==> config.mk <==
export PLATFORM = asap7
export DESIGN_NAME = bcd_range_counter_flat
export DESIGN_NICKNAME = d
export VERILOG_FILES = /design/src/rtl/bcd_range_counter_if.sv /design/src/rtl/bcd_range_counter.sv /design/src/flat_wrapper.sv
export SDC_FILE = /design/constraint.sdc
export NUM_CORES = 1
export LEC_CHECK = 0
export ABC_AREA = 1
export BUFFER_PORTS_ARGS = -buffer_cell BUFx2_ASAP7_75t_R
export CAP_MARGIN = 40
export CORE_MARGIN = 1
export CORE_UTILIZATION = 30
export CORNER = TC
export CTS_CLUSTER_DIAMETER = 40
export DETAILED_ROUTE_END_ITERATION = 10
export GPL_ROUTABILITY_DRIVEN = 0
export GPL_TIMING_DRIVEN = 0
export SETUP_SLACK_MARGIN = 5.0
export SLEW_MARGIN = 40
export SYNTH_ARGS = -nofsm -noshare
export SYNTH_HDL_FRONTEND = slang
export SYNTH_SLANG_ARGS = --single-unit
==> constraint.sdc <==
# times in ps, capacitances in fF
create_clock -name clk -period 270 [get_ports clk]
set_input_delay 27 -clock clk [delete_from_list [all_inputs] [get_ports clk]]
set_output_delay 27 -clock clk [all_outputs]
set_load 5 [all_outputs]
==> src/rtl/bcd_range_counter_if.sv <==
// bcd_range_counter_if: count control, load request and status of one BCD counter stage.
interface bcd_range_counter_if #(parameter int DIGITS = 2);
  logic en;
  logic up;
  logic load;
  logic [4*DIGITS-1:0] load_val;
  logic [4*DIGITS-1:0] bcd;
  logic cout;
  logic load_err;
  modport master (output en, up, load, load_val, input bcd, cout, load_err);
  modport slave (input en, up, load, load_val, output bcd, cout, load_err);
endinterface

==> src/rtl/bcd_range_counter.sv <==
// bcd_range_counter: cascadable packed-BCD up/down counter over [MIN_VAL, MAX_VAL]
// with validated synchronous load and combinational terminal-count carry.
module bcd_range_counter #(
  parameter int DIGITS = 2,
  parameter logic [4*DIGITS-1:0] MIN_VAL = 'h01,
  parameter logic [4*DIGITS-1:0] MAX_VAL = 'h12,
  parameter logic [4*DIGITS-1:0] RST_VAL = 'h12
) (
  input logic clk,
  input logic rst_n,
  bcd_range_counter_if.slave bus
);
  localparam int W = 4*DIGITS;

  function automatic logic digits_ok(input logic [W-1:0] v);
    digits_ok = 1'b1;
    for (int i = 0; i < DIGITS; i++) digits_ok = digits_ok & (v[4*i+:4] <= 4'd9);
  endfunction

  if (DIGITS < 1 || DIGITS > 4) begin : g_bad_digits
    $error("bcd_range_counter: DIGITS must be 1..4");
  end
  if (!digits_ok(MIN_VAL) || !digits_ok(MAX_VAL) || !digits_ok(RST_VAL)) begin : g_bad_bcd
    $error("bcd_range_counter: parameter holds a non-BCD nibble");
  end
  if (MIN_VAL > MAX_VAL) begin : g_bad_range
    $error("bcd_range_counter: MIN_VAL exceeds MAX_VAL");
  end
  if (RST_VAL < MIN_VAL || RST_VAL > MAX_VAL) begin : g_bad_rst
    $error("bcd_range_counter: RST_VAL outside range");
  end

  logic [W-1:0] inc, dec, nxt;
  logic cy, bw, at_max, at_min, load_ok;

  // Ripple carry/borrow through the digits; a digit only changes while the chain is live.
  always_comb begin
    inc = bus.bcd;
    dec = bus.bcd;
    cy = 1'b1;
    bw = 1'b1;
    for (int i = 0; i < DIGITS; i++) begin
      inc[4*i+:4] = cy ? (bus.bcd[4*i+:4] == 4'd9 ? 4'd0 : bus.bcd[4*i+:4] + 4'd1) : bus.bcd[4*i+:4];
      dec[4*i+:4] = bw ? (bus.bcd[4*i+:4] == 4'd0 ? 4'd9 : bus.bcd[4*i+:4] - 4'd1) : bus.bcd[4*i+:4];
      cy = cy & (bus.bcd[4*i+:4] == 4'd9);
      bw = bw & (bus.bcd[4*i+:4] == 4'd0);
    end
  end

  assign at_max = bus.bcd == MAX_VAL;
  assign at_min = bus.bcd == MIN_VAL;
  assign load_ok = digits_ok(bus.load_val) && bus.load_val >= MIN_VAL && bus.load_val <= MAX_VAL;
  assign bus.cout = bus.en & ~bus.load & (bus.up ? at_max : at_min);
  assign nxt = bus.load ? (load_ok ? bus.load_val : bus.bcd) :
               !bus.en  ? bus.bcd :
               bus.up   ? (at_max ? MIN_VAL : inc) :
                          (at_min ? MAX_VAL : dec);

  always_ff @(posedge clk or negedge rst_n) begin
    if (!rst_n) begin
      bus.bcd <= RST_VAL;
      bus.load_err <= 1'b0;
    end else begin
      bus.bcd <= nxt;
      bus.load_err <= bus.load & ~load_ok;
    end
  end
endmodule
==> src/flat_wrapper.sv <==
// flat-port wrapper written by rule: the top's interface ports become plain ports
module bcd_range_counter_flat 
#(
  parameter int DIGITS = 2,
  parameter logic [4*DIGITS-1:0] MIN_VAL = 'h01,
  parameter logic [4*DIGITS-1:0] MAX_VAL = 'h12,
  parameter logic [4*DIGITS-1:0] RST_VAL = 'h12
)
  (clk, rst_n, bus_en, bus_up, bus_load, bus_load_val, bus_bcd, bus_cout, bus_load_err);
  bcd_range_counter_if #(.DIGITS(DIGITS)) bus_i ();
  input logic clk;
  input logic rst_n;
  input wire logic [$bits(bus_i.en)-1:0] bus_en;
  input wire logic [$bits(bus_i.up)-1:0] bus_up;
  input wire logic [$bits(bus_i.load)-1:0] bus_load;
  input wire logic [$bits(bus_i.load_val)-1:0] bus_load_val;
  output wire logic [$bits(bus_i.bcd)-1:0] bus_bcd;
  output wire logic [$bits(bus_i.cout)-1:0] bus_cout;
  output wire logic [$bits(bus_i.load_err)-1:0] bus_load_err;
  assign bus_i.en = bus_en;
  assign bus_i.up = bus_up;
  assign bus_i.load = bus_load;
  assign bus_i.load_val = bus_load_val;
  assign bus_bcd = bus_i.bcd;
  assign bus_cout = bus_i.cout;
  assign bus_load_err = bus_i.load_err;
  bcd_range_counter #(.DIGITS(DIGITS), .MIN_VAL(MIN_VAL), .MAX_VAL(MAX_VAL), .RST_VAL(RST_VAL)) u_core (.clk(clk), .rst_n(rst_n), .bus(bus_i));
endmodule
# Word level (Yosys, flattened, before mapping)
# Cells that the tools add are included.
classes:
  addsub: 4
  n_lt_le_gt_ge: 4
  n_eq_ne: 6
  muxes: 13
  bitwise: 6
  n_reduce_logical: 8
op_table:
  columns: ["cell", "count"]
  rows:
  - ["$mux 8", 6]
  - ["$mux 4", 6]
  - ["$add 4x1->4 const B", 2]
  - ["$eq 4x4->1 const B", 2]
  - ["$eq 8x1->1 const B", 1]
  - ["$eq 8x5->1 const B", 1]
  - ["$ge 8x1->1 const B", 1]
  - ["$le 4x4->1 const B", 2]
  - ["$le 8x5->1 const B", 1]
  - ["$logic_not 4->1", 2]
  - ["$sub 4x1->4 const B", 2]
  - ["$and 1x1->1", 4]
  - ["$ne 4x1->1 const B", 1]
  - ["$reduce_and 4->1", 1]
  - ["$reduce_bool 4->1", 1]
  - ["$logic_and 1x1->1", 2]
  - ["$ne 2x1->1 const B", 1]
  - ["$not 1->1", 2]
  - ["$reduce_and 2->1", 1]
  - ["$reduce_bool 2->1", 1]
  - ["$mux 1", 1]
totals:
  reg_bits: 9
  inputBits: 13
  output_inout_bits: 10
  elab_cells: 44

# Depth between registers and ports, before layout
# Gate-level depths: netlist (run 1).
depth:
  ltp_word: 7
  depth_mapped: 10
  mapped_depth_nobuf: 9

# Worst setup path after synthesis (run 1)
# No wires, ideal clock.
synth_timing:
  kind: "register to register"
  start: "reg u_core.bus.bcd[1] (netlist name)"
  end: "reg u_core.bus.bcd[7] (netlist name)"
  setup_time_ps: 26.1
  arrival_time_ps: 220.2
  required_ps: 243.9
  setup_slack_ps: 23.7
  stages_incl_launch_ff: 9
  path_buffers: 0
  period_less_slack_ps: 246.3
  cell_sequence: "DFFASRHQNx1 > INVx3 > NAND2x1 > NOR2x1 > AOI21x1 > INVx2 > OAI21x1 > OAI21x1 > OAI21x1"
synth_between:
  elab_chain_cells: 5
  elab_cells_between_ends: 12
  classes_between: "4 x eq/ne; 5 x mux; 3 x reduce/logical"
synth_rtl:
  columns: ["item", "line", "rtl"]
  rows:
  - ["$eq 8x1->1 or $eq 8x5->1 (tied branches)", "bcd_range_counter.sv:51, bcd_range_counter.sv:50", null]
  - ["$mux 8, on equally long branches", "bcd_range_counter.sv:57, bcd_range_counter.sv:56", null]
  - ["$mux 8", "bcd_range_counter.sv:56", "bus.up ? (at_max ? MIN_VAL : inc) :"]
  - ["$mux 8", "bcd_range_counter.sv:55", "!bus.en ? bus.bcd :"]
  - ["$mux 8", "bcd_range_counter.sv:54", "assign nxt = bus.load ? (load_ok ? bus.load_val : bus.bcd) :"]
# Parallel ways exist; a longest one is shown, timed or not. The select of a mux whose other input is x is not followed.
# A chain may end at the register's enable or synchronous reset.

# Worst setup path after layout (run 1)
layout_timing:
  start: "reg u_core.bus.bcd[4] (netlist name)"
  end: "reg u_core.bus.bcd[6] (netlist name)"
layout_between:
  elab_chain_cells: 7
  elab_cells_between_ends: 18
  classes_between: "2 x add/sub; 4 x eq/ne; 9 x mux; 3 x reduce/logical"
layout_rtl:
  columns: ["item", "line", "rtl"]
  rows:
  - ["$sub 4x1->4, or another cell as far along", "bcd_range_counter.sv:44", "dec[4*i+:4] = bw ? (bus.bcd[4*i+:4] == 4'd0 ? 4'd9 : bus.bcd[4*i+:4] - 4'd1) : bus.bcd[4*i+:4];"]
  - ["$mux 4, on equally long branches (2 in series)", "bcd_range_counter.sv:44, bcd_range_counter.sv:43", null]
  - ["$mux 8, on equally long branches", "bcd_range_counter.sv:57, bcd_range_counter.sv:56", null]
  - ["$mux 8", "bcd_range_counter.sv:56", null]
  - ["$mux 8", "bcd_range_counter.sv:55", null]
  - ["$mux 8", "bcd_range_counter.sv:54", null]
# Parallel ways exist; a longest one is shown, timed or not. The select of a mux whose other input is x is not followed.

==> reports/qor.yml, run 1 <==
clock_network:
  clock_path_buffers: 2
  clock-root-buffer: "BUFx2"
  clkLatencyLatePin_ps: 39
  tritoncts: "built"
  cts_sinks: 9
  h-tree-depth: 1
  cts_buffers: 3
  clk_pin_slew_worst_paths_ps: 19
global_routing:
  grt_pass1_wl_um: 577
  grt-ovfl-total: 0
  grt_pass1_vias: 1345
  grt_usage: 0.0496
  grt_util_m3: 0.0946
  m2_usage: 0.116
  grt_max_degree: 11
  grt_busiest_layer: "M2"
  m4_usage: 0.0119
floorplan:
  die-area_um2: 91.0
  die_h_um: 9.54
  design.core.area_um2: 54.7
  start_util: 0.312
  chipWidth_um: 9.54
  rows: 27
  ios: 23
synth:
  synth_most_common_cell: "NAND2x1"
  yosysTopAreaCell: "DFFASRHQNx1"
  postSynthAreaPerCell_um2: 0.112
  synthFlopType: "DFFASRHQNx1"
  async_flop_share: 1.00
  synth_common_cells: "NAND2x1 (28), OAI21x1 (23), INVx1 (16), NOR2x1 (15), OA21x2 (12)"
  ys_seq_area_frac: 0.200
  synth.area.top_cells: "DFFASRHQNx1 (20%), OAI21x1 (16%), NAND2x1 (14%)"
  synth-seq-cells: 9
  synth_cell_type_count: 23
  yosysWarnings: 1
  netlist_area_um2: 17.1
  synthCells: 152
  synth_top_area_share: 0.200
critical_path:
  start_kind: "flop"
  cp_data_arrival_time_ps: 286
  critPathRequiredTime_ps: 293
  crit_fanout: 4
  r2r_start: "u_core.bus.bcd[4]"
  worstSetupEndpointType: "flop"
  reg2reg_depth: 8
  reg2reg_slack_ps: 8
  critPathKind: "flop to flop"
  reg2reg_to: "u_core.bus.bcd[6]"
power_and_ir_drop:
  p_leak_nw: 16.9
  p_per_area_nw_per_um2: 12200
  vdd_ir_drop_max_mv: 1.57
  power_mw: 0.279
finish:
  nFillCells: 291
  drive_above_1_share: 0.440
  final_net_count: 221
  syn2layout_area_growth_pct: 34.2
  postLayoutCoreUtil: 0.418
  multiInputGateArea_um2: 11.6
  diodes: 0
  regArea_um2: 3.41
  postLayoutCellArea_um2: 22.9
  final_cell_count_no_fill: 261
timing:
  drv_slew: 0
  clock.fmax_ghz: 3.81
  rsz0062_at_grt: "true"
  hold_violations: 0
  min_period_ps: 262
  setup_viol: 0
  worst_pin_slew_ps: 58.3
  slew_headroom: 0.818
  finClkSkew_ps: 2.68
  fin_setup_tns_ps: 0
  whs_ps: 13.9
  post-route-period-util: 0.972
  setup_ws_ps: 7.60
detailed_routing:
  ant_nets: 0
  drt_iter0_drc: 5
  wl_per_cell_um: 1.33
  via_per_inst: 5.32
  firstDrtPassIters: 2
  drt-total-wl_um: 347
  drcViolationCount: 0
  routed-via-count: 1388
place:
  postPlaceCellArea_um2: 20.4
  dp_worst_setup_slack_ps: 13.0
  place_hpwl_um: 268
  port_buffers: 20
  dp_cells: 234
run:
  maxCapViolations: 0
hold_path:
  hold_path_class: "input port to async pin"
run_status:
  run_status: "finished clean"
-- registers in the layout (all words and copies together) (netlist names) --
register	flops
u_core.bus.bcd	8
u_core.bus.load_err	1
-- what timing repair did --
action                                 CTS  global route
hold buffers                             3             0
setup endpoints to repair                1             5
pin swaps                                9             9
endpoints found under the hold margin    9             0
setup buffers                           13             7
gates resized for setup                  4             3
-- cells by family after synthesis --
group / count (synthesis) / share of synthesized area
buffers and inverters: 32 / 0.122
other: 1 / 0.00256
AOI/OAI and AO/OA: 51 / 0.332
xor gates and xnor gates: 2 / 0.0188
DFF: 9 / 0.200
and+or+nand+nor: 57 / 0.325
-- report_power, final --
| part | switching, mW | internal, mW |
|---|---|---|
| clock | 0.0145 | 0.0150 |
| combinational | 0.112 | 0.0864 |
| sequential | 0.00839 | 0.0423 |
-- per-layer routing --
metal,wire length [µm],share of wire,vias to the layer above
M1,-,-,579
M2,142,0.41,728
M3,164,0.47,68
M4,28,0.081,13
M5,12,0.035,0
M6,0,0,0
M7,0,0,-
-- worst max-delay path: stages (launching register included) --
cell and delay (ps):
DFFASRHQNx1 75, NAND2x1 35, NOR2x2 22, BUFx3 23, AOI21x1 19, NAND2x2 14, OAI21x1 28, OAI21x1 18
OAI21x1 10
-- placed cells by master (no fill, tap or decap) --
cell and count:
OA21x2 12, INVx2 10, AND3x1 1, BUFx3 19
OR2x2 1, NAND3x1 2, AOI22x1 2, NOR2x1 15
NAND2x1 27, AND2x2 3, NAND2x2 6, BUFx2 28
DFFASRHQNx1 9, AO21x1 6, INVx3 3, INVx1 14
NOR2x2 2, XOR2x2 2, BUFx12 1, BUFx6f 3
TIEHIx1 9, AOI21x1 8, OAI21x1 23, INVx8 1
-- area by class of cell --
type	instances	area share
well taps	54	0.0688
plain buffers	4	0.0229
inverters	28	0.0682
multi-input cells	110	0.506
repair buffers	43	0.155
flip-flops and latches	9	0.149
clock buffers	4	0.0127
tie cells	9	0.0172
-- how the worst max path moves through the flow --
stage,from,endpoint,slack (ps),cells past startpoint
finish,u_core.bus.bcd[4],u_core.bus.bcd[6],8,8
global route,u_core.bus.bcd[4],u_core.bus.bcd[4],1,8
CTS,u_core.bus.bcd[2],u_core.bus.bcd[5],2,9
detailed placement,u_core.bus.bcd[5],u_core.bus.bcd[5],13,7
global placement,u_core.bus.bcd[5],u_core.bus.bcd[6],12,7
floorplan,u_core.bus.bcd[1],u_core.bus.bcd[7],24,8
No activity file was read; power rests on OpenSTA's default activity.
==> run 2, diff against run 1 <==
--- a/config.mk
+++ b/config.mk
@@ -6,5 +6,4 @@
 export NUM_CORES = 1
 export LEC_CHECK = 0
-export ABC_AREA = 1
 export BUFFER_PORTS_ARGS = -buffer_cell BUFx2_ASAP7_75t_R
 export CAP_MARGIN = 40
==> constraint.sdc (replaced) <==
# times in ps, capacitances in fF
create_clock -name clk -period 270 [get_ports clk]
set_input_delay 27 -clock clk [delete_from_list [all_inputs] [get_ports clk]]
set_output_delay 27 -clock clk [all_outputs]
set_load 10 [all_outputs]
==> reports/qor.yml, run 2 <==
timing:
  worst_pin_slew_ps: 61.7
  setup_ws_ps: -4.19
  rsz0062_at_grt: "true"
  hold_violations: 0
  drv_slew: 0
  fin_setup_tns_ps: -4.19
  finClkSkew_ps: 2.35
  post-route-period-util: 1.02
  clock.fmax_ghz: 3.65
  min_period_ps: 274
  whs_ps: 0.439
  setup_viol: 1
  slew_headroom: 0.807
power_and_ir_drop:
  combPwrFrac: 0.735
  pwr-share-clk: 0.088
  swShare: 0.473
  vdd_ir_drop_max_mv: 2.21
  internal-power_mw: 0.164
  seq_power_share: 0.177
  p_leak_nw: 15.9
  power_switching_mw: 0.147
  p_per_area_nw_per_um2: 14700
detailed_routing:
  wl_m2_um: 126
  wl_m3_um: 188
  routed-via-count: 1389
  firstDrtPassIters: 2
  drt-total-wl_um: 360
  m4_length_um: 31
  wl_per_cell_um: 1.60
  drt_iter0_drc: 45
  via_per_inst: 6.17
  ant_nets: 0
  drcViolationCount: 0
finish:
  syn2layout_area_growth_pct: 36.2
  final_common_cell: "BUFx2"
  regMostFlops: "u_core.bus.bcd"
  postLayoutCoreUtil: 0.424
  layout_common_cells: "BUFx2 (27), BUFx3 (18)"
  largest_reg_flops: 8
  drive_above_1_share: 0.538
  reg_top3: "u_core.bus.bcd: 8 flops, u_core.bus.load_err: 1 flops"
  final_net_count: 187
  postLayoutCellArea_um2: 21.2
  diodes: 0
global_routing:
  grt_max_degree: 11
  grt_pass1_wl_um: 581
  m2_usage: 0.114
  grt-ovfl-total: 0
  grt_pass1_vias: 1235
  grt_usage: 0.0519
  m4_usage: 0.0114
  grt_busiest_layer: "M2"
  grt_util_m3: 0.105
clock_network:
  h-tree-depth: 1
  clock-root-buffer: "BUFx2"
  clock_path_buffers: 2
  clk_pin_slew_worst_paths_ps: 17
  cts_buffers: 3
  cts_sinks: 9
  tritoncts: "built"
  clkLatencyLatePin_ps: 38
critical_path:
  worstSetupEndpointType: "primary output"
  crit_top_cell: "BUFx6f"
  start_kind: "flop"
  crit_path_max_incr_delay_ps: 60
  cp_data_arrival_time_ps: 247
  critPathKind: "flop to primary output"
  critPathRequiredTime_ps: 243
  crit_chain: "BUFx6f, AND4x1, AND4x2, OA211x2, BUFx6f"
  critPathSlowestCell: "DFFASRHQNx1"
  crit_family: "simple AND/OR/NAND/NOR gates"
  crit_fanout: 4
  crit_buf_inv: 2
synth:
  netlist_area_um2: 15.6
  yosysTopAreaCell: "DFFASRHQNx1"
  synthFlopType: "DFFASRHQNx1"
  synth_cell_type_count: 37
  async_flop_share: 1.00
  synth-seq-cells: 9
  synth_common_cells: "INVx1 (13), DFFASRHQNx1 (9), OAI21x1 (9), OA21x2 (8), AND4x1 (7)"
  synth.area.top_cells: "DFFASRHQNx1 (22%), OAI21x1 (6.7%), OA21x2 (5.2%)"
  yosysWarnings: 1
  ys_seq_area_frac: 0.219
  postSynthAreaPerCell_um2: 0.127
  synth_top_area_share: 0.219
  synthCells: 123
  synth_most_common_cell: "INVx1"
place:
  place_hpwl_um: 285
  postPlaceCellArea_um2: 19.1
  port_buffers: 21
floorplan:
  chipWidth_um: 9.20
  rows: 26
  ios: 23
  design.core.area_um2: 50.0
  die_h_um: 9.20
  start_util: 0.311
  die-area_um2: 84.7
run_status:
  violations: "negative setup slack"
  run_status: "finished with violations"
run:
  maxCapViolations: 0
hold_path:
  hold_path_class: "input port to async pin"
[run 2: cell types whose count changed after synthesis, sizes merged, moves of 8 or more]
cell | before | now
AND4 | 0 | 8
NAND2 | 33 | 3
INV | 28 | 14
OAI21 | 23 | 9
NOR2 | 17 | 5
[run 2: stage by stage]
stage / worst slack, ps / std cells / total power, mW
2_1_floorplan: 5.65 / 131 / 0.226
3_5_place_dp: -13.8 / 204 / 0.256
4_1_cts: -5.18 / 220 / 0.302
6_report: -4.19 / 225 / 0.312
5_1_grt: -9.06 / 225 / 0.321
3_3_place_gp: -10.7 / 204 / 0.255
[run 2: final timing paths]
path	start	to	slack, ps	depth (start not counted)
max reg2reg	u_core.bus.bcd[6]	u_core.bus.bcd[5]	5	7
max in group asynchronous	rst_n	u_core.bus.bcd[1]	236	2
min in group clk	bus_load_val[2]	u_core.bus.bcd[2]	18	3
max	u_core.bus.bcd[6]	bus_cout	-4	5
min reg2reg	u_core.bus.bcd[1]	u_core.bus.bcd[1]	86	2
min	rst_n	u_core.bus.bcd[6]	0.4	2
[run 2: final cells by class]
cell class / count / area (µm²)
multi-input cells: 89 / 10.5
repair buffers: 38 / 3.13
well taps: 52 / 1.52
flip-flops and latches: 9 / 3.41
inverters: 14 / 0.714
fillers: 246 / 28.8
plain buffers: 10 / 1.25
clock buffers: 4 / 0.292
tie cells: 9 / 0.394
[run 2: logic make-up after synthesis]
kind of cell           after synthesis  synth area share
flip-flops                           9             0.219
other                                1           0.00281
buffers and inverters               24             0.119
AO/OA/AOI/OAI                       43             0.355
AND/OR/NAND/NOR                     44             0.284
XOR/XNOR                             2            0.0206
[run 2: layer usage]
layer	vias to the layer above	share of wire
M1	546	-
M2	747	0.35
M3	83	0.52
M4	13	0.086
M5	0	0.036
M6	0	0
M7	-	0
[run 2: timing repair]
item / 4_1_cts / 5_1_grt
setup endpoints to repair: 4 / 5
hold endpoints to repair: 9 / 0
pin swaps: 4 / 7
setup buffers: 11 / 5
gates resized for setup: 3 / 3
hold buffers: 1 / 0
[run 2: power groups by stage]
stage	logic, mW	clock network, mW	registers, mW
final	0.229	0.0274	0.0552
after global routing	0.236	0.0283	0.0559
after CTS	0.219	0.0276	0.0551
after detailed placement	0.197	0	0.0586
after global placement	0.196	0	0.0586
after floorplan	0.169	0	0.0570
==> run 3, diff against run 2 <==
clock period = 330 ps   (was 270 ps; I/O delays follow)
==> reports/qor.yml, run 3 (synthesis gave the netlist of run 2 again) <==
critical_path:
  crit_fanout: 7
  critPathRequiredTime_ps: 297
  setup.worst_path.end: "bus_cout"
  reg2reg_to: "u_core.bus.bcd[7]"
  reg2reg_depth: 5
  reg2reg_slack_ps: 44
  worstSetupEndpointType: "primary output"
  critPathKind: "flop to primary output"
  start_kind: "flop"
  startpoint: "u_core.bus.bcd[7]"
  r2r_start: "u_core.bus.bcd[7]"
  cp_data_arrival_time_ps: 284
timing:
  worst_pin_slew_ps: 65.2
  fin_setup_tns_ps: 0
  clock.fmax_ghz: 3.15
  post-route-period-util: 0.962
  finClkSkew_ps: 2.30
  setup_viol: 0
  drv_slew: 0
  hold_violations: 0
  min_period_ps: 317
  slew_headroom: 0.796
  rsz0062_at_grt: "false"
place:
  place_hpwl_um: 289
  port_buffers: 21
  dp_cells: 204
finish:
  postLayoutCoreUtil: 0.386
  reg_top3: "u_core.bus.bcd: 8 flops, u_core.bus.load_err: 1 flops"
  largest_reg_flops: 8
  final_common_cell: "BUFx2"
  diodes: 0
  syn2layout_area_growth_pct: 24.2
  final_net_count: 171
  regMostFlops: "u_core.bus.bcd"
  drive_above_1_share: 0.459
  final_cell_count_no_fill: 209
  layout_common_cells: "BUFx2 (30), INVx1 (13), OAI21x1 (9), DFFASRHQNx1 (9), TIEHIx1 (9)"
clock_network:
  cts_setup_buffers: 0
  cts_buffers: 3
  cts-resized-gates: 0
  clock_path_buffers: 2
  h-tree-depth: 1
  clk_pin_slew_worst_paths_ps: 17
  clkLatencyLatePin_ps: 38
  cts_sinks: 9
  tritoncts: "built"
  ctsHoldBuffers: 1
  clock-root-buffer: "BUFx2"
floorplan:
  design.core.area_um2: 50.0
  die_h_um: 9.20
  die-area_um2: 84.7
  ios: 23
  start_util: 0.311
  chipWidth_um: 9.20
  rows: 26
global_routing:
  grt-ovfl-total: 0
  grt_pass1_vias: 1259
  grt_max_degree: 11
  grt_pass1_wl_um: 572
  grt_usage: 0.0517
detailed_routing:
  drt_iter0_drc: 68
  wl_m2_um: 128
  drcViolationCount: 0
  routed-via-count: 1384
  via_per_inst: 6.62
  m4_length_um: 37
  firstDrtPassIters: 2
  wl_per_cell_um: 1.71
  drt-total-wl_um: 357
  wl_m3_um: 175
  ant_nets: 0
run_status:
  run_status: "finished clean"
power_and_ir_drop:
  p_per_area_nw_per_um2: 12000
  p_leak_nw: 13.1
  vdd_ir_drop_max_mv: 1.75
run:
  maxCapViolations: 0
hold_path:
  hold_path_class: "input port to async pin"
==> run 3: critical path: stages (launching register included) <==
cell and delay (ps):
DFFASRHQNx1 83, AND4x1 45, AND4x2 47, OA211x2 31
BUFx2 37
==> run 3: per-layer routing <==
layer / vias up / track usage / share of wire
M1: 514 / - / -
M5: 0 / 0.0233 / 0.045
M2: 751 / 0.113 / 0.36
M4: 16 / 0.0109 / 0.10
M7: - / 0 / 0
M6: 0 / 0 / 0
M3: 103 / 0.104 / 0.49
==> run 3: where the power goes <==
group          total, mW  switching (mW)  internal, mW
logic              0.162          0.0976        0.0644
registers         0.0467         0.00728        0.0395
clock network     0.0225          0.0103        0.0122
==> run 3: area by class of cell <==
cell class,instances,area (µm²)
Fill cell,262,30.7
Multi-Input combinational cell,89,10.3
Sequential cell,9,3.41
Timing Repair Buffer,22,1.60
Tap cell,52,1.52
Buffer,10,1.22
Inverter,14,0.627
Tie cell,9,0.394
Clock buffer,4,0.292
==> run 3: worst min path at each step <==
stage                     cells past startpoint  slack, ps                end
final                                         2          6  u_core.bus.bcd[6]
after global placement                        1         34  u_core.bus.bcd[6]
after detailed placement                      1         35  u_core.bus.bcd[7]
after floorplan                               0          6  u_core.bus.bcd[1]
after CTS                                     2          6  u_core.bus.bcd[7]
after global routing                          2          5  u_core.bus.bcd[6]
==> run 3: metrics by stage <==
step                      hold WS (ps)  total power [mW]  setup WS (ps)  cell area (µm²)
after global placement            34.4             0.206           49.5             19.0
after global routing              5.41             0.237           9.33             19.3
final                             6.20             0.231           12.7             19.3
after detailed placement          34.5             0.208           47.5             19.0
after CTS                         5.96             0.231           14.4             19.3
after floorplan                   6.33             0.183           33.1             15.9
